The PDK used here is ASAP7 with modified .lib files: the timing, capacitance and power values were changed, while the .lef, .gds and wire RC files are unchanged. All results below are for the modified .lib, and differ from what the original PDK gives.

--- src/rtl/manchester_pkg.sv ---
// Shared byte-level framing constants and deframer state encoding for the
// manchester framer/escaper/preamble/deframer family.
package manchester_pkg;

    localparam int unsigned BYTE_W = 8;

    localparam logic [BYTE_W-1:0] PRE     = 8'h55;
    localparam logic [BYTE_W-1:0] SOF     = 8'h7E;
    localparam logic [BYTE_W-1:0] EOF     = 8'h7F;
    localparam logic [BYTE_W-1:0] ESC     = 8'h7D;
    localparam logic [BYTE_W-1:0] ESC_XOR = 8'h20;

    localparam int unsigned ST_W = 2;
    typedef logic [ST_W-1:0] state_t;

    localparam state_t ST_HUNT = 2'd0;
    localparam state_t ST_DATA = 2'd1;
    localparam state_t ST_ESC  = 2'd2;

endpackage

--- src/rtl/manchester_deframer.sv ---
// Receive deframer: hunts for SOF, un-escapes payload, strips EOF and emits
// AXI-Stream beats with tlast on the true last byte via a one-byte hold register.
module manchester_deframer
    import manchester_pkg::*;
#(
    parameter int unsigned MAX_LEN = 256,
    parameter int unsigned LEN_W   = 9
) (
    input  logic              aclk,
    input  logic              aresetn,
    input  logic [BYTE_W-1:0] s_axis_tdata,
    input  logic              s_axis_tvalid,
    output logic              s_axis_tready,
    output logic [BYTE_W-1:0] m_axis_tdata,
    output logic              m_axis_tvalid,
    input  logic              m_axis_tready,
    output logic              m_axis_tlast,
    output logic              m_axis_tuser,
    output logic              frame_ok,
    output logic              frame_err
);

    state_t            state_q, state_d;
    logic [BYTE_W-1:0] hold_q, hold_d;
    logic              hold_valid_q, hold_valid_d;
    logic [LEN_W-1:0]  len_q, len_d;
    logic [BYTE_W-1:0] tdata_q, tdata_d;
    logic              tvalid_q, tvalid_d;
    logic              tlast_q, tlast_d;
    logic              tuser_q, tuser_d;
    logic              frame_ok_q, frame_ok_d;
    logic              frame_err_q, frame_err_d;

    logic              in_fire, out_fire;
    logic              is_sof, is_eof, is_esc, len_full;
    logic              pay_v, close_v, close_user, restart;
    logic [BYTE_W-1:0] pay_b;

    // Input may only be taken when the output register is free this cycle.
    assign s_axis_tready = !tvalid_q || m_axis_tready;
    assign in_fire       = s_axis_tvalid && s_axis_tready;
    assign out_fire      = tvalid_q && m_axis_tready;
    assign is_sof        = (s_axis_tdata == SOF);
    assign is_eof        = (s_axis_tdata == EOF);
    assign is_esc        = (s_axis_tdata == ESC);
    assign len_full      = (len_q == LEN_W'(MAX_LEN));

    always_ff @(posedge aclk) begin
        if (!aresetn) begin
            state_q <= ST_HUNT;
        end else begin
            state_q <= state_d;
        end
    end

    always_comb begin
        state_d = state_q;
        if (in_fire) begin
            case (state_q)
                ST_HUNT: if (is_sof) state_d = ST_DATA;
                ST_DATA: begin
                    if (is_esc)                  state_d = ST_ESC;
                    else if (is_eof)             state_d = ST_HUNT;
                    else if (!is_sof && len_full) state_d = ST_HUNT;
                end
                ST_ESC: begin
                    if (is_sof)        state_d = ST_DATA;
                    else if (is_eof)   state_d = ST_HUNT;
                    else if (len_full) state_d = ST_HUNT;
                    else               state_d = ST_DATA;
                end
                default: state_d = ST_HUNT;
            endcase
        end
    end

    // Classify the consumed byte, then drive hold, length and output register.
    always_comb begin
        pay_v        = 1'b0;
        pay_b        = s_axis_tdata;
        close_v      = 1'b0;
        close_user   = 1'b0;
        restart      = 1'b0;
        hold_d       = hold_q;
        hold_valid_d = hold_valid_q;
        len_d        = len_q;
        tdata_d      = tdata_q;
        tvalid_d     = tvalid_q && !m_axis_tready;
        tlast_d      = tlast_q;
        tuser_d      = tuser_q;
        frame_err_d  = 1'b0;

        if (in_fire) begin
            case (state_q)
                ST_HUNT: restart = is_sof;
                ST_DATA: begin
                    if (is_esc) begin
                        pay_v = 1'b0;
                    end else if (is_eof) begin
                        close_v = 1'b1;
                    end else if (is_sof) begin
                        close_v    = 1'b1;
                        close_user = 1'b1;
                    end else begin
                        pay_v = 1'b1;
                    end
                end
                ST_ESC: begin
                    if (is_sof || is_eof) begin
                        close_v    = 1'b1;
                        close_user = 1'b1;
                    end else begin
                        pay_v = 1'b1;
                        pay_b = s_axis_tdata ^ ESC_XOR;
                    end
                end
                default: restart = 1'b0;
            endcase
        end

        if (pay_v && len_full) begin
            pay_v      = 1'b0;
            close_v    = 1'b1;
            close_user = 1'b1;
        end

        // An SOF abort with nothing held is a silent restart, not an error.
        frame_err_d = close_user && (hold_valid_q || !is_sof);

        if (restart || close_v) begin
            hold_valid_d = 1'b0;
            len_d        = '0;
        end
        if (close_v && hold_valid_q) begin
            tvalid_d = 1'b1;
            tdata_d  = hold_q;
            tlast_d  = 1'b1;
            tuser_d  = close_user;
        end
        if (pay_v) begin
            if (hold_valid_q) begin
                tvalid_d = 1'b1;
                tdata_d  = hold_q;
                tlast_d  = 1'b0;
                tuser_d  = 1'b0;
            end
            hold_d       = pay_b;
            hold_valid_d = 1'b1;
            len_d        = len_q + LEN_W'(1);
        end

        frame_ok_d = out_fire && tlast_q && !tuser_q && !frame_err_d;
    end

    always_ff @(posedge aclk) begin
        if (!aresetn) begin
            hold_q       <= '0;
            hold_valid_q <= 1'b0;
            len_q        <= '0;
            tdata_q      <= '0;
            tvalid_q     <= 1'b0;
            tlast_q      <= 1'b0;
            tuser_q      <= 1'b0;
            frame_ok_q   <= 1'b0;
            frame_err_q  <= 1'b0;
        end else begin
            hold_q       <= hold_d;
            hold_valid_q <= hold_valid_d;
            len_q        <= len_d;
            tdata_q      <= tdata_d;
            tvalid_q     <= tvalid_d;
            tlast_q      <= tlast_d;
            tuser_q      <= tuser_d;
            frame_ok_q   <= frame_ok_d;
            frame_err_q  <= frame_err_d;
        end
    end

    assign m_axis_tdata  = tdata_q;
    assign m_axis_tvalid = tvalid_q;
    assign m_axis_tlast  = tlast_q;
    assign m_axis_tuser  = tuser_q;
    assign frame_ok      = frame_ok_q;
    assign frame_err     = frame_err_q;

endmodule

--- config.mk ---
export PLATFORM = asap7
export DESIGN_NAME = manchester_deframer
export DESIGN_NICKNAME = d
export VERILOG_FILES = /design/src/rtl/manchester_pkg.sv /design/src/rtl/manchester_deframer.sv
export SDC_FILE = /design/constraint.sdc
export NUM_CORES = 1
export LEC_CHECK = 0
export BC_NLDM_LIB_FILES = /design/modified/asap7sc7p5t_AO_RVT_FF_nldm_211120.lib /design/modified/asap7sc7p5t_INVBUF_RVT_FF_nldm_220122.lib /design/modified/asap7sc7p5t_OA_RVT_FF_nldm_211120.lib /design/modified/asap7sc7p5t_SIMPLE_RVT_FF_nldm_211120.lib /design/modified/asap7sc7p5t_SEQ_RVT_FF_nldm_220123.lib
export BUFFER_PORTS_ARGS = -buffer_cell BUFx2_ASAP7_75t_R
export CAP_MARGIN = 20
export CELL_PAD_IN_SITES_DETAIL_PLACEMENT = 0
export CELL_PAD_IN_SITES_GLOBAL_PLACEMENT = 1
export CORE_MARGIN = 1
export CORE_UTILIZATION = 49
export CORNER = BC
export CTS_CLUSTER_DIAMETER = 40
export DETAILED_ROUTE_END_ITERATION = 10
export PLACE_DENSITY_LB_ADDON = 0.15
export REMOVE_ABC_BUFFERS = 1
export SLEW_MARGIN = 20
export SYNTH_ARGS = -nofsm -noshare
export SYNTH_HDL_FRONTEND = slang
export SYNTH_SLANG_ARGS = --single-unit
--- constraint.sdc ---
# times in ps, capacitances in fF
create_clock -name aclk -period 710 [get_ports aclk]
set_clock_uncertainty 5 [all_clocks]
set_input_delay 142 -clock aclk [delete_from_list [all_inputs] [get_ports aclk]]
set_output_delay 142 -clock aclk [all_outputs]
set_load 2 [all_outputs]
--- asap7_excerpts/config.mk ---
# From asap7/config.mk (excerpt)
# The design's config.mk overrides what is set with ?=.
export DONT_USE_CELLS          = *x1p*_ASAP7* *xp*_ASAP7*
export DONT_USE_CELLS          += SDF* ICG*
export IO_PLACER_H             ?= M4
export IO_PLACER_V             ?= M5
export MIN_ROUTING_LAYER       ?= M2
export MIN_CLK_ROUTING_LAYER   ?= M4
export MAX_ROUTING_LAYER       ?= M7
--- asap7_excerpts/tech.lef ---
# From asap7/lef/asap7_tech_1x_201209.lef (excerpt)
LAYER M1
  TYPE ROUTING ;
  DIRECTION VERTICAL ;
  PITCH 0.036 ;
  WIDTH 0.018 ;
END M1
LAYER M2
  TYPE ROUTING ;
  DIRECTION HORIZONTAL ;
  WIDTH 0.018 ;
  PITCH 0.045 0.036 ;
END M2
LAYER M3
  TYPE ROUTING ;
  DIRECTION VERTICAL ;
  PITCH 0.036 ;
  WIDTH 0.018 ;
END M3
LAYER M4
  TYPE ROUTING ;
  DIRECTION HORIZONTAL ;
  PITCH 0.048 ;
  WIDTH 0.024 ;
END M4
LAYER M5
  TYPE ROUTING ;
  DIRECTION VERTICAL ;
  PITCH 0.048 ;
  WIDTH 0.024 ;
END M5
LAYER M6
  TYPE ROUTING ;
  DIRECTION HORIZONTAL ;
  PITCH 0.064 ;
  WIDTH 0.032 ;
END M6
LAYER M7
  TYPE ROUTING ;
  DIRECTION VERTICAL ;
  PITCH 0.064 ;
  WIDTH 0.032 ;
  TYPE ROUTING ;
  DIRECTION VERTICAL ;
END M7
# From asap7/lef/asap7sc7p5t_28_R_1x_220121a.lef (excerpt)
SITE asap7sc7p5t
  CLASS CORE ;
  SIZE 0.054 BY 0.270 ;
END asap7sc7p5t
--- asap7_excerpts/setRC.tcl ---
# From asap7/setRC.tcl (excerpt)
# Resistance in kohm and capacitance in fF, per um of wire. Final timing uses extracted values instead.
set_layer_rc -layer M2 -resistance 4.62311E-02 -capacitance 1.84542E-01
set_layer_rc -layer M3 -resistance 3.63251E-02 -capacitance 1.53955E-01
set_layer_rc -layer M4 -resistance 2.03083E-02 -capacitance 1.89434E-01
set_layer_rc -layer M5 -resistance 1.93005E-02 -capacitance 1.71593E-01
set_layer_rc -layer M6 -resistance 1.18619E-02 -capacitance 1.76146E-01
set_layer_rc -layer M7 -resistance 1.25311E-02 -capacitance 1.47030E-01
set_wire_rc -signal -resistance 3.23151E-02 -capacitance 1.73323E-01
set_wire_rc -clock -resistance 5.13971E-02 -capacitance 1.44549E-01
--- asap7_excerpts/modified/cells.lib ---
/* modified .lib: these are not the original PDK's values */
/* Excerpt of the modified library that the flow read. It holds, for a selection of cell families,
   the type with the most instances after synthesis of the first run. Some cells of the worst setup
   path after synthesis of the first run are included. Some of that path's arcs have their delay
   table, with only the index points near the path's slews and loads. Of an arc's conditions, only
   those that set its delay on the path are kept. Further tables are examples, with their first few
   index points only. All files have the units and conditions of the first. Everything else is left
   out. */
/* /design/modified/asap7sc7p5t_AO_RVT_FF_nldm_211120.lib (modified) */
library (asap7sc7p5t_AO_RVT_FF_nldm_211120) {
  delay_model : table_lookup;
  capacitive_load_unit (1,ff);
  leakage_power_unit : "1pW";
  time_unit : "1ps";
  voltage_unit : "1V";
  nom_voltage : 0.77;
  lu_table_template (delay_template_7x7_x1) {
    variable_1 : input_net_transition;
    variable_2 : total_output_net_capacitance;
  }
  cell (AO211x2_ASAP7_75t_R) {
    area : 0.23328;
    pin (Y) {
      direction : output;
      function : "(A1 * A2) + (B) + (C)";
      max_capacitance : 92.16;
      timing () {
        related_pin : "C";
        timing_sense : positive_unate;
        timing_type : combinational;
        when : "(A1 * !A2 * !B)";
        cell_rise (delay_template_7x7_x1) {
          index_1 ("10, 20, 40, 80");
          index_2 ("5.76, 11.52");
          values ( \
            "33.1422, 43.9871", \
            "37.1974, 48.0108", \
            "43.5963, 54.5712", \
            "52.5017, 63.5354" \
          );
        }
      }
    }
    pin (A1) {
      direction : input;
      capacitance : 0.959078;
    }
    pin (A2) {
      direction : input;
      capacitance : 0.908817;
    }
    pin (B) {
      direction : input;
      capacitance : 0.867633;
    }
    pin (C) {
      direction : input;
      capacitance : 0.906302;
    }
  }
  cell (AO21x1_ASAP7_75t_R) {
    area : 0.08748;
    leakage_power () {
      value : 79.5546;
    }
    pin (Y) {
      direction : output;
      function : "(A1 * A2) + (B)";
      max_capacitance : 46.08;
    }
    pin (A1) {
      direction : input;
      capacitance : 0.595208;
    }
    pin (A2) {
      direction : input;
      capacitance : 0.608806;
    }
    pin (B) {
      direction : input;
      capacitance : 0.609084;
    }
  }
}
/* /design/modified/asap7sc7p5t_INVBUF_RVT_FF_nldm_220122.lib (modified) */
library (asap7sc7p5t_INVBUF_RVT_FF_nldm_211120) {
  lu_table_template (delay_template_7x7_x1) {
    variable_1 : input_net_transition;
    variable_2 : total_output_net_capacitance;
  }
  cell (BUFx6f_ASAP7_75t_R) {
    area : 0.1458;
    leakage_power () {
      value : 547.953;
    }
    pin (Y) {
      direction : output;
      function : "A";
      max_capacitance : 184.32;
      timing () {
        related_pin : "A";
        timing_sense : positive_unate;
        timing_type : combinational;
        cell_rise (delay_template_7x7_x1) {
          index_1 ("5, 10, 20");
          index_2 ("2.88, 5.76");
          values ( \
            "15.7632, 18.1584", \
            "17.9848, 20.3679", \
            "21.5595, 23.9701" \
          );
        }
      }
    }
    pin (A) {
      direction : input;
      capacitance : 1.11985;
    }
  }
  cell (INVx1_ASAP7_75t_R) {
    area : 0.04374;
    leakage_power () {
      value : 65.5586;
    }
    pin (Y) {
      direction : output;
      function : "!A";
      max_capacitance : 46.08;
      timing () {
        related_pin : "A";
        timing_sense : negative_unate;
        timing_type : combinational;
        cell_rise (delay_template_7x7_x1) {
          index_1 ("5, 10");
          index_2 ("0.72, 1.44, 2.88");
          values ( \
            "4.94214, 6.82132, 10.5011", \
            "6.34855, 8.42151, 12.0847" \
          );
        }
      }
    }
    pin (A) {
      direction : input;
      capacitance : 0.663205;
    }
  }
}
/* /design/modified/asap7sc7p5t_OA_RVT_FF_nldm_211120.lib (modified) */
library (asap7sc7p5t_OA_RVT_FF_nldm_211120) {
  lu_table_template (delay_template_7x7_x1) {
    variable_1 : input_net_transition;
    variable_2 : total_output_net_capacitance;
  }
  power_lut_template (power_template_7x7_x1) {
    variable_1 : input_transition_time;
    variable_2 : total_output_net_capacitance;
  }
  cell (OA211x2_ASAP7_75t_R) {
    area : 0.11664;
    leakage_power () {
      value : 228.53;
    }
    pin (Y) {
      direction : output;
      function : "(A1 * B * C) + (A2 * B * C)";
      max_capacitance : 92.16;
      internal_power () {
        related_pin : "C";
        when : "(!A1 * A2 * B)";
        rise_power (power_template_7x7_x1) {
          index_1 ("5, 10");
          index_2 ("1.44, 2.88");
          values ( \
            "0.16931, 0.173736", \
            "0.16774, 0.172016" \
          );
        }
      }
    }
    pin (A1) {
      direction : input;
      capacitance : 0.476226;
    }
    pin (A2) {
      direction : input;
      capacitance : 0.501969;
    }
    pin (B) {
      direction : input;
      capacitance : 0.384575;
    }
    pin (C) {
      direction : input;
      capacitance : 0.39359;
    }
  }
  cell (OA21x2_ASAP7_75t_R) {
    area : 0.10206;
    pin (Y) {
      direction : output;
      function : "(A1 * B) + (A2 * B)";
      max_capacitance : 92.16;
      timing () {
        related_pin : "A2";
        timing_sense : positive_unate;
        timing_type : combinational;
        cell_rise (delay_template_7x7_x1) {
          index_1 ("20, 40, 80");
          index_2 ("2.88, 5.76");
          values ( \
            "34.3064, 41.1643", \
            "40.2659, 47.2313", \
            "48.0897, 55.0756" \
          );
        }
      }
    }
    pin (A1) {
      direction : input;
      capacitance : 0.544154;
    }
    pin (A2) {
      direction : input;
      capacitance : 0.570671;
    }
    pin (B) {
      direction : input;
      capacitance : 0.559962;
    }
  }
}
/* /design/modified/asap7sc7p5t_SIMPLE_RVT_FF_nldm_211120.lib (modified) */
library (asap7sc7p5t_SIMPLE_RVT_FF_nldm_250407) {
  lu_table_template (delay_template_7x7) {
    variable_1 : input_net_transition;
    variable_2 : total_output_net_capacitance;
  }
  power_lut_template (power_template_7x7) {
    variable_1 : input_transition_time;
    variable_2 : total_output_net_capacitance;
  }
  cell (AND4x2_ASAP7_75t_R) {
    area : 0.11664;
    cell_leakage_power : 135.345;
    leakage_power () {
      value : 135.345;
    }
    pin (Y) {
      direction : output;
      function : "(A * B * C * D)";
      max_capacitance : 92.16;
      timing () {
        related_pin : "B";
        timing_sense : positive_unate;
        timing_type : combinational;
        cell_rise (delay_template_7x7) {
          index_1 ("20, 40");
          index_2 ("1.44, 2.88");
          values ( \
            "39.5371, 44.1423", \
            "44.8236, 49.5154" \
          );
        }
      }
      timing () {
        related_pin : "D";
        timing_sense : positive_unate;
        timing_type : combinational;
        cell_rise (delay_template_7x7) {
          index_1 ("5, 10");
          index_2 ("2.88, 5.76, 11.52");
          values ( \
            "41.6851, 49.1965, 61.8554", \
            "42.5655, 50.0742, 62.7343" \
          );
        }
      }
    }
    pin (A) {
      direction : input;
      capacitance : 0.68969;
    }
    pin (B) {
      direction : input;
      capacitance : 0.644324;
    }
    pin (C) {
      direction : input;
      capacitance : 0.641935;
    }
    pin (D) {
      direction : input;
      capacitance : 0.660553;
    }
  }
  cell (AND5x2_ASAP7_75t_R) {
    area : 0.2916;
    pin (Y) {
      direction : output;
      function : "(A * B * C * D * E)";
      max_capacitance : 368.64;
      timing () {
        related_pin : "E";
        timing_sense : positive_unate;
        timing_type : combinational;
        cell_rise (delay_template_7x7) {
          index_1 ("10, 20, 40, 80");
          index_2 ("5.76, 11.52, 23.04");
          values ( \
            "51.7718, 64.589, 87.3743", \
            "53.5096, 66.3264, 89.1262", \
            "55.9945, 68.8352, 91.6692", \
            "58.9367, 71.9461, 94.9604" \
          );
        }
      }
    }
    pin (A) {
      direction : input;
      capacitance : 1.14096;
    }
    pin (B) {
      direction : input;
      capacitance : 1.09053;
    }
    pin (C) {
      direction : input;
      capacitance : 1.12391;
    }
    pin (D) {
      direction : input;
      capacitance : 1.08894;
    }
    pin (E) {
      direction : input;
      capacitance : 1.07664;
    }
  }
  cell (NAND2x1_ASAP7_75t_R) {
    area : 0.08748;
    cell_leakage_power : 70.8321;
    leakage_power () {
      value : 70.8321;
    }
    pin (Y) {
      direction : output;
      function : "(!A) + (!B)";
      max_capacitance : 46.08;
      timing () {
        related_pin : "A";
        timing_sense : negative_unate;
        timing_type : combinational;
        cell_rise (delay_template_7x7) {
          index_1 ("5, 10");
          index_2 ("0.72, 1.44");
          values ( \
            "7.21209, 9.0742", \
            "8.7364, 10.6096" \
          );
        }
      }
    }
    pin (A) {
      direction : input;
      capacitance : 0.830815;
    }
    pin (B) {
      direction : input;
      capacitance : 0.832023;
    }
  }
  cell (NOR2x1_ASAP7_75t_R) {
    area : 0.08748;
    cell_leakage_power : 57.3411;
    leakage_power () {
      value : 57.3411;
    }
    pin (Y) {
      direction : output;
      function : "(!A * !B)";
      max_capacitance : 46.08;
      timing () {
        related_pin : "A";
        timing_sense : negative_unate;
        timing_type : combinational;
        cell_rise (delay_template_7x7) {
          index_1 ("5, 10");
          index_2 ("0.72, 1.44, 2.88");
          values ( \
            "9.47291, 12.1103, 17.2688", \
            "11.1745, 13.896, 19.0803" \
          );
        }
      }
    }
    pin (A) {
      direction : input;
      capacitance : 1.12212;
    }
    pin (B) {
      direction : input;
      capacitance : 1.13732;
    }
  }
  cell (OR3x1_ASAP7_75t_R) {
    area : 0.08748;
    cell_leakage_power : 144.885;
    leakage_power () {
      value : 144.885;
    }
    pin (Y) {
      direction : output;
      function : "(A) + (B) + (C)";
      max_capacitance : 46.08;
      timing () {
        related_pin : "A";
        timing_sense : positive_unate;
        timing_type : combinational;
        cell_rise (delay_template_7x7) {
          index_1 ("5, 10");
          index_2 ("0.72, 1.44");
          values ( \
            "14.3792, 17.3752", \
            "16.4048, 19.4046" \
          );
        }
      }
      internal_power () {
        related_pin : "C";
        rise_power (power_template_7x7) {
          index_1 ("5, 10");
          index_2 ("0.72, 1.44, 2.88");
          values ( \
            "0.199676, 0.20621, 0.211573", \
            "0.194705, 0.199901, 0.206055" \
          );
        }
      }
    }
    pin (A) {
      direction : input;
      capacitance : 0.509882;
    }
    pin (B) {
      direction : input;
      capacitance : 0.478286;
    }
    pin (C) {
      direction : input;
      capacitance : 0.504089;
    }
  }
  cell (XOR2x2_ASAP7_75t_R) {
    area : 0.16038;
    cell_leakage_power : 317.017;
    leakage_power () {
      value : 317.017;
    }
    pin (Y) {
      direction : output;
      function : "(A * !B) + (!A * B)";
      max_capacitance : 92.16;
      timing () {
        related_pin : "A";
        timing_sense : non_unate;
        timing_type : combinational;
        cell_rise (delay_template_7x7) {
          index_1 ("5, 10");
          index_2 ("1.44, 2.88, 5.76");
          values ( \
            "23.0015, 25.5757, 29.9579", \
            "24.4626, 27.0409, 31.4222" \
          );
        }
      }
    }
    pin (A) {
      direction : input;
      capacitance : 0.886285;
    }
    pin (B) {
      direction : input;
      capacitance : 0.962749;
    }
  }
}
/* /design/modified/asap7sc7p5t_SEQ_RVT_FF_nldm_220123.lib (modified) */
library (asap7sc7p5t_SEQ_RVT_FF_nldm_220123) {
  lu_table_template (delay_template_7x7) {
    variable_1 : input_net_transition;
    variable_2 : total_output_net_capacitance;
  }
  power_lut_template (passive_power_template_7x1) {
    variable_1 : input_transition_time;
  }
  cell (DFFHQNx1_ASAP7_75t_R) {
    area : 0.2916;
    leakage_power () {
      value : 171.796;
    }
    pin (QN) {
      direction : output;
      function : "IQN";
      max_capacitance : 46.08;
      timing () {
        related_pin : "CLK";
        timing_sense : non_unate;
        timing_type : rising_edge;
        cell_rise (delay_template_7x7) {
          index_1 ("5, 10, 20");
          index_2 ("0.72, 1.44");
          values ( \
            "31.0545, 34.1193", \
            "32.5016, 35.5298", \
            "34.8604, 37.927" \
          );
        }
      }
    }
    pin (CLK) {
      direction : input;
      capacitance : 0.386287;
      internal_power () {
        when : "(!D * !QN)";
        fall_power (passive_power_template_7x1) {
          index_1 ("5, 10, 20");
          values ( \
            "0.846728, 0.839893, 0.83381" \
          );
        }
      }
    }
    pin (D) {
      direction : input;
      capacitance : 0.459799;
    }
    ff (IQN,IQNN) {
      clocked_on : "CLK";
      next_state : "!D";
    }
  }
}
(results with the modified .lib)
The excerpt's cells in the synthesized netlist of the first run:

Instances and area
* INVx1: number 40, total area 1.750 µm²
* DFFHQNx1: number 33, total area 9.623 µm²
* OA211x2: number 24, total area 2.799 µm²
* OR3x1: number 22, total area 1.925 µm²
* AND4x2: number 10, total area 1.166 µm²
* AO21x1: number 10, total area 0.875 µm²
* NAND2x1: number 9, total area 0.787 µm²
* OA21x2: number 8, total area 0.816 µm²
* NOR2x1: number 7, total area 0.612 µm²
* BUFx6f: number 4, total area 0.583 µm²
* AND5x2: number 2, total area 0.583 µm²
* AO211x2: number 1, total area 0.233 µm²
* XOR2x2: number 1, total area 0.160 µm²
* other types (20): number 48, total area 5.278 µm²
* total: number 219, total area 27.192 µm²

Worst setup path after synthesis of the first run, arc by arc:

Ideal clock, no wire load.

* path type: input-to-reg
* arrival at the input port: 142.0 ps

Arcs
* AND4x2: arc D to Y, transitions rise to rise, input transition 0.0 ps, output load 3.49 fF, cell delay 42.4 ps
* AND5x2: arc E to Y, transitions rise to rise, input transition 26.0 ps, output load 4.24 fF, cell delay 50.9 ps
* OA21x2: arc A2 to Y, transitions rise to rise, input transition 28.7 ps, output load 2.98 fF, cell delay 37.1 ps
* AO211x2: arc C to Y, transitions rise to rise, input transition 21.2 ps, output load 5.93 fF, cell delay 37.9 ps
* AND4x2: arc B to Y, transitions rise to rise, input transition 31.0 ps, output load 0.46 fF, cell delay 39.3 ps

* arrival: 349.6 ps
* required time: 691.5 ps
* slack: 341.9 ps

(results with the modified .lib)
==> impl_metrics.csv, run 1 <==
group,metric,value,unit
run_status,status,"finished, final reports clean",
detailed_routing,wl_m4,49,microns
sta,period_share,51.7,%
placement,io_buffers,25,
sta,worst_pin_slew,141,ps
yosys,yosysSeqAreaShare,35.4,%
cts,clock_latency,51,ps
detailed_routing,vias_per_cell,6.97,
pwr,clkPwrFrac,32.9,%
critical_path,worstSetupEndpointType,"flip-flop",
detailed_routing,ant_nets,0,
sta,grt_setup_unrepaired,"no",
floorplanning,ioPinCount,26,
yosys,syn_area,27.2,sq um
yosys,netlist_instances,219,
placement,gp_congestion,0.523,
cts,cts_max_path_buffers,2,
yosys,yosys_warnings,1,
global_routing,grt_start_max_net_pins,33,
sta,finalHoldViolCount,0,
sta,hold_ws,36.3,ps
yosys,synth_cell_types,33,
detailed_routing,drc,0,
detailed_routing,wirelength_m2,216,microns
cts,numClockSinks,33,
critical_path,cp.required,752,ps
cts,ctsHoldBuffers,0,
pwr,ir_drop,0.00111,V
pwr,p_comb_share,4.9,%
pwr,seqPwrFrac,62.3,%
pwr,switching_share,19.0,%
final_layout,drive_gt1_share,36.4,%
yosys,async_flop_share,0,%
sta,tns,0,ps
yosys,ys_dominant_reg_cell,"DFFHQNx1",
detailed_routing,routedWlPerCell,1.75,microns
min_path,hold_class,"reg -> reg",
detailed_routing,drt-initial-drc-count,65,
sta,finalMaxSlewViolations,0,
floorplanning,core,53.9,sq um
final_layout,num_antenna_cells,0,
final_layout,nNetsFinal,250,
yosys,avgSynthCellArea,0.124,sq um
detailed_routing,firstDrtPassIters,3,
pwr,power_leakage,30.5,nW
cts,path_clk_slew,28,ps
detailed_routing,dr_wl_m3,233,microns
critical_path,crit_type,"in -> reg",
pwr,power_density,4330,nW/um^2
cts,cts_setup_buffers,0,
floorplanning,rows,27,
cts,tritoncts,"done",
pwr,p_int,0.105,mW
yosys,ys_ff_latch,33,
global_routing,grt_usage,7.30,%
sta,slew_headroom,56.0,%
cts,clockRootBuffer,"BUFx2",
pwr,netSwitchingPower,0.0246,mW
floorplanning,die-width,9.45,microns
placement,hpwl,384,microns
critical_path,critical_path_arrival,409,ps
final_layout,synthToLayoutAreaGrowth,10.2,%
global_routing,grt_pass1_vias,1804,
job,drv_cap,0,
floorplanning,dieArea,89.3,sq um
detailed_routing,vias,2041,
floorplanning,start_util,50.4,%
cts,post_cts_resized,0,
sta,fmax,2720,MHz
global_routing,grt_pass1_wl,830,microns
critical_path,worstPathMaxFanout,10,
sta,fin_crit,367,ps
cts,htree_levels,2,
critical_path,start_kind,"input port",
floorplanning,die_h,9.45,microns
detailed_routing,routed_wl,513,microns
sta,setup_viol,0,
cts,cts_buffers,5,
global_routing,globalRoute.totalOverflow,0,
-- worst max-delay path, cell delays in order --
cell and delay, ps:
BUFx2 16, AND4x2 46, AND4x1 61, OR3x1 57
NOR2x2 36, OA211x2 49
-- layout by cell type (no fill, tap or decap), types with 3 or more instances in the layout --
cell | netlist | layout
DFFHQNx1 | 33 | 33
OA21x2 | 8 | 8
AND4x2 | 10 | 10
AND3x1 | 6 | 6
AND4x1 | 3 | 3
INVx2 | 1 | 3
NAND2x1 | 9 | 9
OR3x1 | 22 | 22
OAI21x1 | 6 | 6
AOI21x1 | 3 | 3
BUFx2 | 4 | 30
NOR2x1 | 7 | 7
OA211x2 | 24 | 24
AO21x1 | 10 | 10
INVx1 | 40 | 40
AND2x2 | 3 | 3
-- area by class of cell --
cell class                 instances  area (sq um)
clock buffer                       6         0.598
clock inverter                     2         0.117
fill                             302          24.0
inverter                          41          1.81
multi-input combinational        132          14.4
sequential                        33          9.62
tap                               54          1.57
timing repair buffer              25          1.82
-- per-layer routing --
| metal | global-route usage [%] | part of all wire, % |
|---|---|---|
| M2 | 16.9 | 42 |
| M3 | 13.8 | 45 |
| M4 | 2.82 | 9.6 |
| M5 | 2.13 | 2.5 |
| M6 | 0 | 0 |
| M7 | 0 | 0 |
-- worst paths after layout --
| check | startpoint | endpoint | slack [ps] | cells past startpoint |
|---|---|---|---|---|
| setup / recovery | s_axis_tdata[6] | hold_valid_q$_SDFFE_PN0P_ | 343 | 6 |
| hold / removal | m_axis_tlast$_SDFF_PN0_ | m_axis_tlast$_SDFF_PN0_ | 36 | 1 |
| setup reg to reg | m_axis_tvalid$_SDFF_PN0_ | hold_valid_q$_SDFFE_PN0P_ | 423 | 4 |
| hold reg to reg | m_axis_tlast$_SDFF_PN0_ | m_axis_tlast$_SDFF_PN0_ | 36 | 1 |
-- flip-flops by register name (all words and copies together) (netlist names) --
signal / count
m_axis_tlast: 1
frame_ok: 1
state_q: 2
m_axis_tdata: 8
hold_valid_q: 1
len_q: 9
m_axis_tvalid: 1
frame_err: 1
hold_q: 8
m_axis_tuser: 1
-- power by group through the flow --
stage / Clock (mW) / Combinational, mW / Sequential, mW
global placement: 0 / 0.00620 / 0.0841
floorplan: 0 / 0.00268 / 0.0840
global route: 0.0451 / 0.00657 / 0.0808
detailed placement: 0 / 0.00628 / 0.0841
CTS: 0.0432 / 0.00628 / 0.0808
finish: 0.0426 / 0.00630 / 0.0807
-- synth_stat cells (3+ instances only) --
master    instances  share of area, %
AND2x2            3              0.97
AND3x1            6               1.9
AND4x1            3               1.1
AND4x2           10               4.3
AO21x1           10               3.2
AOI21x1           3               1.3
BUFx2             4               1.1
BUFx3             4               1.3
BUFx6f            4               2.1
DFFHQNx1         33                35
INVx1            40               6.4
NAND2x1           9               2.9
NOR2x1            7               2.3
OA211x2          24                10
OA21x2            8               3.0
OAI21x1           6               2.6
OR3x1            22               7.1
-- through the flow --
step | instances | worst slack (ps) | utilization [%] | power, mW | instance area, sq um
3_3_place_gp | 285 | 291 | 54.2 | 0.0903 | 29.2
4_1_cts | 293 | 344 | 55.6 | 0.130 | 30.0
3_5_place_dp | 285 | 283 | 54.2 | 0.0903 | 29.2
5_1_grt | 293 | 339 | 55.6 | 0.132 | 30.0
6_report | 293 | 343 | 55.6 | 0.130 | 30.0
2_1_floorplan | 206 | 322 | - | 0.0867 | 25.9
-- logic make-up after synthesis --
kind of cell	Yosys count	share of synthesized area (%)
XOR/XNOR	1	0.590
AO/OA/AOI/OAI	58	24.7
AND/OR/NAND/NOR	73	27.8
buffers and inverters	54	11.6
flip-flops	33	35.4
(Power assumes the default switching activity.)
==> run 2: changes to the inputs <==
- CORE_UTILIZATION: 49 -> 41
- clock period: 710 -> 330 ps (I/O delays scaled with it)
(results with the modified .lib)
==> impl_metrics.csv, run 2 (synthesis results as in run 1) <==
group,metric,value,unit
run_status,status,"finished, final reports clean",
sta,period_share,81.6,%
floorplanning,dieArea,103,sq um
final_layout,synthToLayoutAreaGrowth,13.8,%
placement,dp_slack,6.62,ps
global_routing,globalRoute.totalOverflow,0,
detailed_routing,routed_wl,543,microns
cts,cts_setup_buffers,0,
critical_path,critical_path_arrival,306,ps
final_layout,nNetsFinal,259,
final_layout,final_common_cell,"INVx1",
placement,place_area,30.3,sq um
final_layout,fin_cells,306,
final_layout,drive_gt1_share,38.7,%
pwr,ir_drop,0.00156,V
critical_path,worstSetupEndpointType,"flip-flop",
cts,post_cts_resized,0,
critical_path,timing.rr.start,"len_q[0]$_SDFFE_PN0P_",
detailed_routing,drt-initial-drc-count,66,
final_layout,num-fill-cells,357,
critical_path,worstPathCellList,"AND3x1 -> AND4x2 -> OR3x1 -> BUFx3 -> OR3x1 -> OA211x2",
cts,tritoncts,"done",
critical_path,start_kind,"flip-flop",
sta,slew_headroom,66.4,%
detailed_routing,routedWlPerCell,1.77,microns
cts,cts_max_path_buffers,2,
final_layout,largest_register_ff_count,9,
critical_path,timing.rr.end,"hold_q[3]$_SDFFE_PN0P_",
detailed_routing,ant_nets,0,
sta,finalMaxSlewViolations,0,
floorplanning,die_h,10.1,microns
critical_path,slowest_delay,51,ps
sta,finalHoldViolCount,0,
critical_path,cp_slowest_cell,"DFFHQNx1",
floorplanning,ioPinCount,26,
floorplanning,start_util,42.9,%
final_layout,num_antenna_cells,0,
pwr,power,0.277,mW
sta,setup_viol,0,
sta,worst_pin_slew,107,ps
pwr,p_comb_share,5.4,%
sta,fmax,3710,MHz
critical_path,r2r_slack,61,ps
global_routing,grt_pass1_wl,857,microns
detailed_routing,firstDrtPassIters,3,
pwr,power_leakage,33.1,nW
job,drv_cap,0,
cts,clockRootBuffer,"BUFx2",
sta,fin_crit,269,ps
placement,dp_cells,298,
detailed_routing,vias_per_cell,6.76,
floorplanning,core,63.4,sq um
pwr,p_int,0.223,mW
critical_path,rr_worst_depth,6,
global_routing,grt_start_max_net_pins,33,
pwr,switching_share,19.6,%
cts,ctsHoldBuffers,0,
floorplanning,rows,29,
min_path,hold_depth,1,
placement,hpwl,379,microns
critical_path,cp.required,367,ps
final_layout,mostFrequentLayoutCells,"INVx1 (40), DFFHQNx1 (33), BUFx2 (31)",
pwr,seqPwrFrac,62.7,%
critical_path,worstPathMaxFanout,6,
critical_path,crit_type,"reg -> reg",
critical_path,critPathMostFrequentCell,"OR3x1",
placement,io_buffers,25,
min_path,hold_path_startpoint,"m_axis_tlast$_SDFF_PN0_",
cts,clock_latency,53,ps
min_path,hold_class,"reg -> reg",
sta,grt_setup_unrepaired,"no",
cts,cts_buffers,5,
placement,gp_congestion,0.518,
final_layout,largest-register,"len_q",
floorplanning,die-width,10.1,microns
pwr,clkPwrFrac,32.0,%
pwr,power_density,8960,nW/um^2
detailed_routing,drc,0,
global_routing,grt_usage,6.65,%
sta,finalWorstSetupSlack,60.8,ps
pwr,netSwitchingPower,0.0545,mW
cts,path_clk_slew,28,ps
min_path,min_to,"m_axis_tlast$_SDFF_PN0_",
global_routing,grt_pass1_vias,1893,
final_layout,finalInstanceArea,30.9,sq um
cts,htree_levels,2,
detailed_routing,vias,2069,
sta,tns,0,ps
cts,numClockSinks,33,
run 2: cell count changes in the layout (fill, tap and decap cells not counted), sizes merged:
cell	change
INV	-1
BUF	+10
run 2: layer usage:
metal  vias to the layer above  wire [microns]  GRT usage [%]
M6                           0               0              0
M2                        1134             243           15.6
M3                          84             244           12.2
M5                           0              21           2.41
M1                         829               -              -
M4                          22              33           2.31
M7                           -               0              0
run 2: worst max path at each step:
stage / start / to / slack [ps] / cells after the start
floorplan: s_axis_tdata[6] / hold_q[0]$_SDFFE_PN0P_ / 18 / 5
global placement: s_axis_tdata[6] / len_q[1]$_SDFFE_PN0P_ / 10 / 6
detailed placement: s_axis_tdata[6] / len_q[1]$_SDFFE_PN0P_ / 7 / 6
CTS: len_q[0]$_SDFFE_PN0P_ / hold_q[3]$_SDFFE_PN0P_ / 63 / 6
global route: len_q[0]$_SDFFE_PN0P_ / hold_q[7]$_SDFFE_PN0P_ / 55 / 6
finish: len_q[0]$_SDFFE_PN0P_ / hold_q[3]$_SDFFE_PN0P_ / 61 / 6
run 2: cell type report:
class,count,area (sq um),area share [%]
clock buffers,7,0.612,1.98
clock inverters,1,0.0583,0.189
inverters,41,1.81,5.84
multi-input cells,132,14.4,46.6
flip-flops and latches,33,9.62,31.1
well taps,58,1.69,5.47
repair buffers,34,2.73,8.81
run 2: critical path: cells and delay by family (launching register included):
| family | cells | cell delay, ps |
|---|---|---|
| compound gates | 1 | 30 |
| buf+inv | 1 | 30 |
| flops | 1 | 51 |
| simple gates | 4 | 141 |
run 2: per-stage QoR:
step | hold WS [ps] | utilization [%]
after floorplan | 31.6 | -
after global placement | 33.5 | 47.7
after detailed placement | 33.5 | 47.7
after CTS | 35.4 | 48.8
after global routing | 37.1 | 48.8
final | 35.3 | 48.8
run 2: power by group through the flow:
stage | logic, mW | registers (mW) | clock network, mW
after floorplan | 0.00575 | 0.181 | 0
after global placement | 0.0149 | 0.181 | 0
after detailed placement | 0.0149 | 0.181 | 0
after CTS | 0.0149 | 0.174 | 0.0890
after global routing | 0.0157 | 0.174 | 0.0933
final | 0.0149 | 0.174 | 0.0886
==> run 3: changes to the inputs <==
- CORE_UTILIZATION: 41 -> 45
- clock period: 330 -> 250 ps (I/O delays scaled with it)
(results with the modified .lib)
==> impl_metrics.csv, run 3 (synthesis results as in run 1) <==
group,metric,value,unit
critical_path,start_kind,"input port",
job,drv_cap,0,
pwr,power_leakage,41.2,nW
detailed_routing,drc,0,
placement,gp_congestion,0.505,
pwr,seqPwrFrac,56.4,%
final_layout,num-fill-cells,310,
floorplanning,rows,28,
final_layout,final_common_cell,"INVx1",
final_layout,mostFrequentLayoutCells,"INVx1 (40), BUFx3 (35), DFFHQNx1 (33)",
pwr,ir_drop,0.00263,V
floorplanning,ioPinCount,26,
detailed_routing,routed_wl,544,microns
critical_path,cp.required,286,ps
cts,htree_levels,2,
pwr,clkPwrFrac,37.5,%
final_layout,num_antenna_cells,0,
cts,numClockSinks,33,
sta,finalMaxSlewViolations,0,
sta,fin_crit,245,ps
cts,clock_latency,51,ps
sta,grt_setup_unrepaired,"no",
global_routing,grt_usage,7.10,%
cts,cts_buffers,5,
final_layout,multi_input_area,14.7,sq um
sta,worst_pin_slew,60.4,ps
run_status,status,"finished, final reports clean",
final_layout,synthToLayoutAreaGrowth,25.4,%
critical_path,critical_path_arrival,281,ps
sta,slew_headroom,81.1,%
floorplanning,die-width,9.77,microns
sta,period_share,98.0,%
final_layout,nNetsFinal,290,
final_layout,regArea,9.62,sq um
floorplanning,die_h,9.77,microns
final_layout,drive_gt1_share,45.9,%
pwr,power_density,11900,nW/um^2
detailed_routing,ant_nets,0,
global_routing,grt_pass1_wl,886,microns
sta,setup_viol,0,
global_routing,grt_start_max_net_pins,18,
detailed_routing,routedWlPerCell,1.62,microns
detailed_routing,firstDrtPassIters,3,
sta,fmax,4080,MHz
placement,dp_slack,-50.2,ps
detailed_routing,vias,2167,
cts,cts_max_path_buffers,2,
pwr,p_comb_share,6.1,%
cts,clockRootBuffer,"BUFx2",
placement,io_buffers,25,
critical_path,crit_type,"in -> reg",
detailed_routing,drt-initial-drc-count,39,
detailed_routing,vias_per_cell,6.47,
critical_path,worstPathMaxFanout,5,
final_layout,finalInstanceArea,34.1,sq um
pwr,p_int,0.335,mW
floorplanning,start_util,46.6,%
final_layout,largest-register,"len_q",
critical_path,worstSetupEndpointType,"flip-flop",
sta,tns,0,ps
final_layout,largest_register_ff_count,9,
sta,finalWorstSetupSlack,4.89,ps
min_path,hold_class,"reg -> reg",
placement,hpwl,416,microns
floorplanning,dieArea,95.5,sq um
global_routing,grt_pass1_vias,1922,
floorplanning,core,58.4,sq um
pwr,switching_share,17.7,%
sta,finalHoldViolCount,0,
cts,tritoncts,"done",
global_routing,globalRoute.totalOverflow,0,
placement,place_area,33.0,sq um
cts,path_clk_slew,28,ps
pwr,netSwitchingPower,0.0718,mW
sta,hold_ws,35.2,ps
[run 3: cell types whose count changed in the layout (fill, tap and decap cells not counted)]
| cell | before | now |
|---|---|---|
| BUFx3 | 7 | 35 |
| BUFx12 | 0 | 2 |
| BUFx6f | 2 | 4 |
| AO211x2 | 1 | 2 |
| BUFx2 | 31 | 30 |
| BUFx8 | 1 | 0 |
| INVx2 | 2 | 1 |
| INVx3 | 0 | 1 |
| OR3x1 | 22 | 21 |
| OR3x2 | 1 | 2 |
[run 3: layout make-up]
type / instances / area share (%)
timing repair buffer: 64 / 16.0
clock buffer: 7 / 2.44
clock inverter: 1 / 0.214
sequential: 33 / 28.2
multi-input combinational: 133 / 43.0
tap: 56 / 4.79
inverter: 41 / 5.30
[run 3: stage by stage]
step	std cells	power [mW]	util, %
after floorplan	206	0.246	-
after global placement	326	0.263	56.4
after detailed placement	326	0.264	56.4
after CTS	334	0.409	58.0
after global routing	335	0.417	58.4
final	335	0.407	58.4
[run 3: power by group through the flow]
| stage | registers [mW] | clock network, mW | logic (mW) |
|---|---|---|---|
| 4_1_cts | 0.229 | 0.155 | 0.0249 |
| 3_5_place_dp | 0.239 | 0 | 0.0249 |
| 5_1_grt | 0.229 | 0.161 | 0.0261 |
| 3_3_place_gp | 0.239 | 0 | 0.0246 |
| 2_1_floorplan | 0.239 | 0 | 0.00759 |
| 6_report | 0.229 | 0.152 | 0.0248 |
[run 3: worst paths after layout]
check	slack, ps	to	from	depth (start not counted)
max	5	len_q[5]$_SDFFE_PN0P_	s_axis_tdata[6]	7
min	35	m_axis_tlast$_SDFF_PN0_	m_axis_tlast$_SDFF_PN0_	1
max reg2reg	7	hold_q[7]$_SDFFE_PN0P_	len_q[6]$_SDFFE_PN0P_	6
min reg2reg	35	m_axis_tlast$_SDFF_PN0_	m_axis_tlast$_SDFF_PN0_	1
[run 3: repair_timing]
| item | in CTS | in global routing |
|---|---|---|
| gates cloned | 0 | 1 |
| setup buffers | 0 | 0 |
| pin swaps | 0 | 1 |
| resized for setup | 1 | 0 |
| hold buffers | 0 | 0 |
| endpoints found under the setup margin | 4 | 3 |
[run 3: metal layers]
| metal | GRT usage [%] | wire, microns | up-vias |
|---|---|---|---|
| M1 | - | - | 894 |
| M2 | 17.9 | 245 | 1131 |
| M3 | 12.1 | 231 | 126 |
| M4 | 2.81 | 53 | 16 |
| M5 | 2.10 | 14 | 0 |
| M6 | 0 | 0 | 0 |
| M7 | 0 | 0 | - |
[run 3: critical path, stage by stage]
cell and delay [ps]:
BUFx2 16, AND4x2 46, AND5x2 52, OA21x2 37
BUFx3 25, OR3x1 18, AND4x2 35
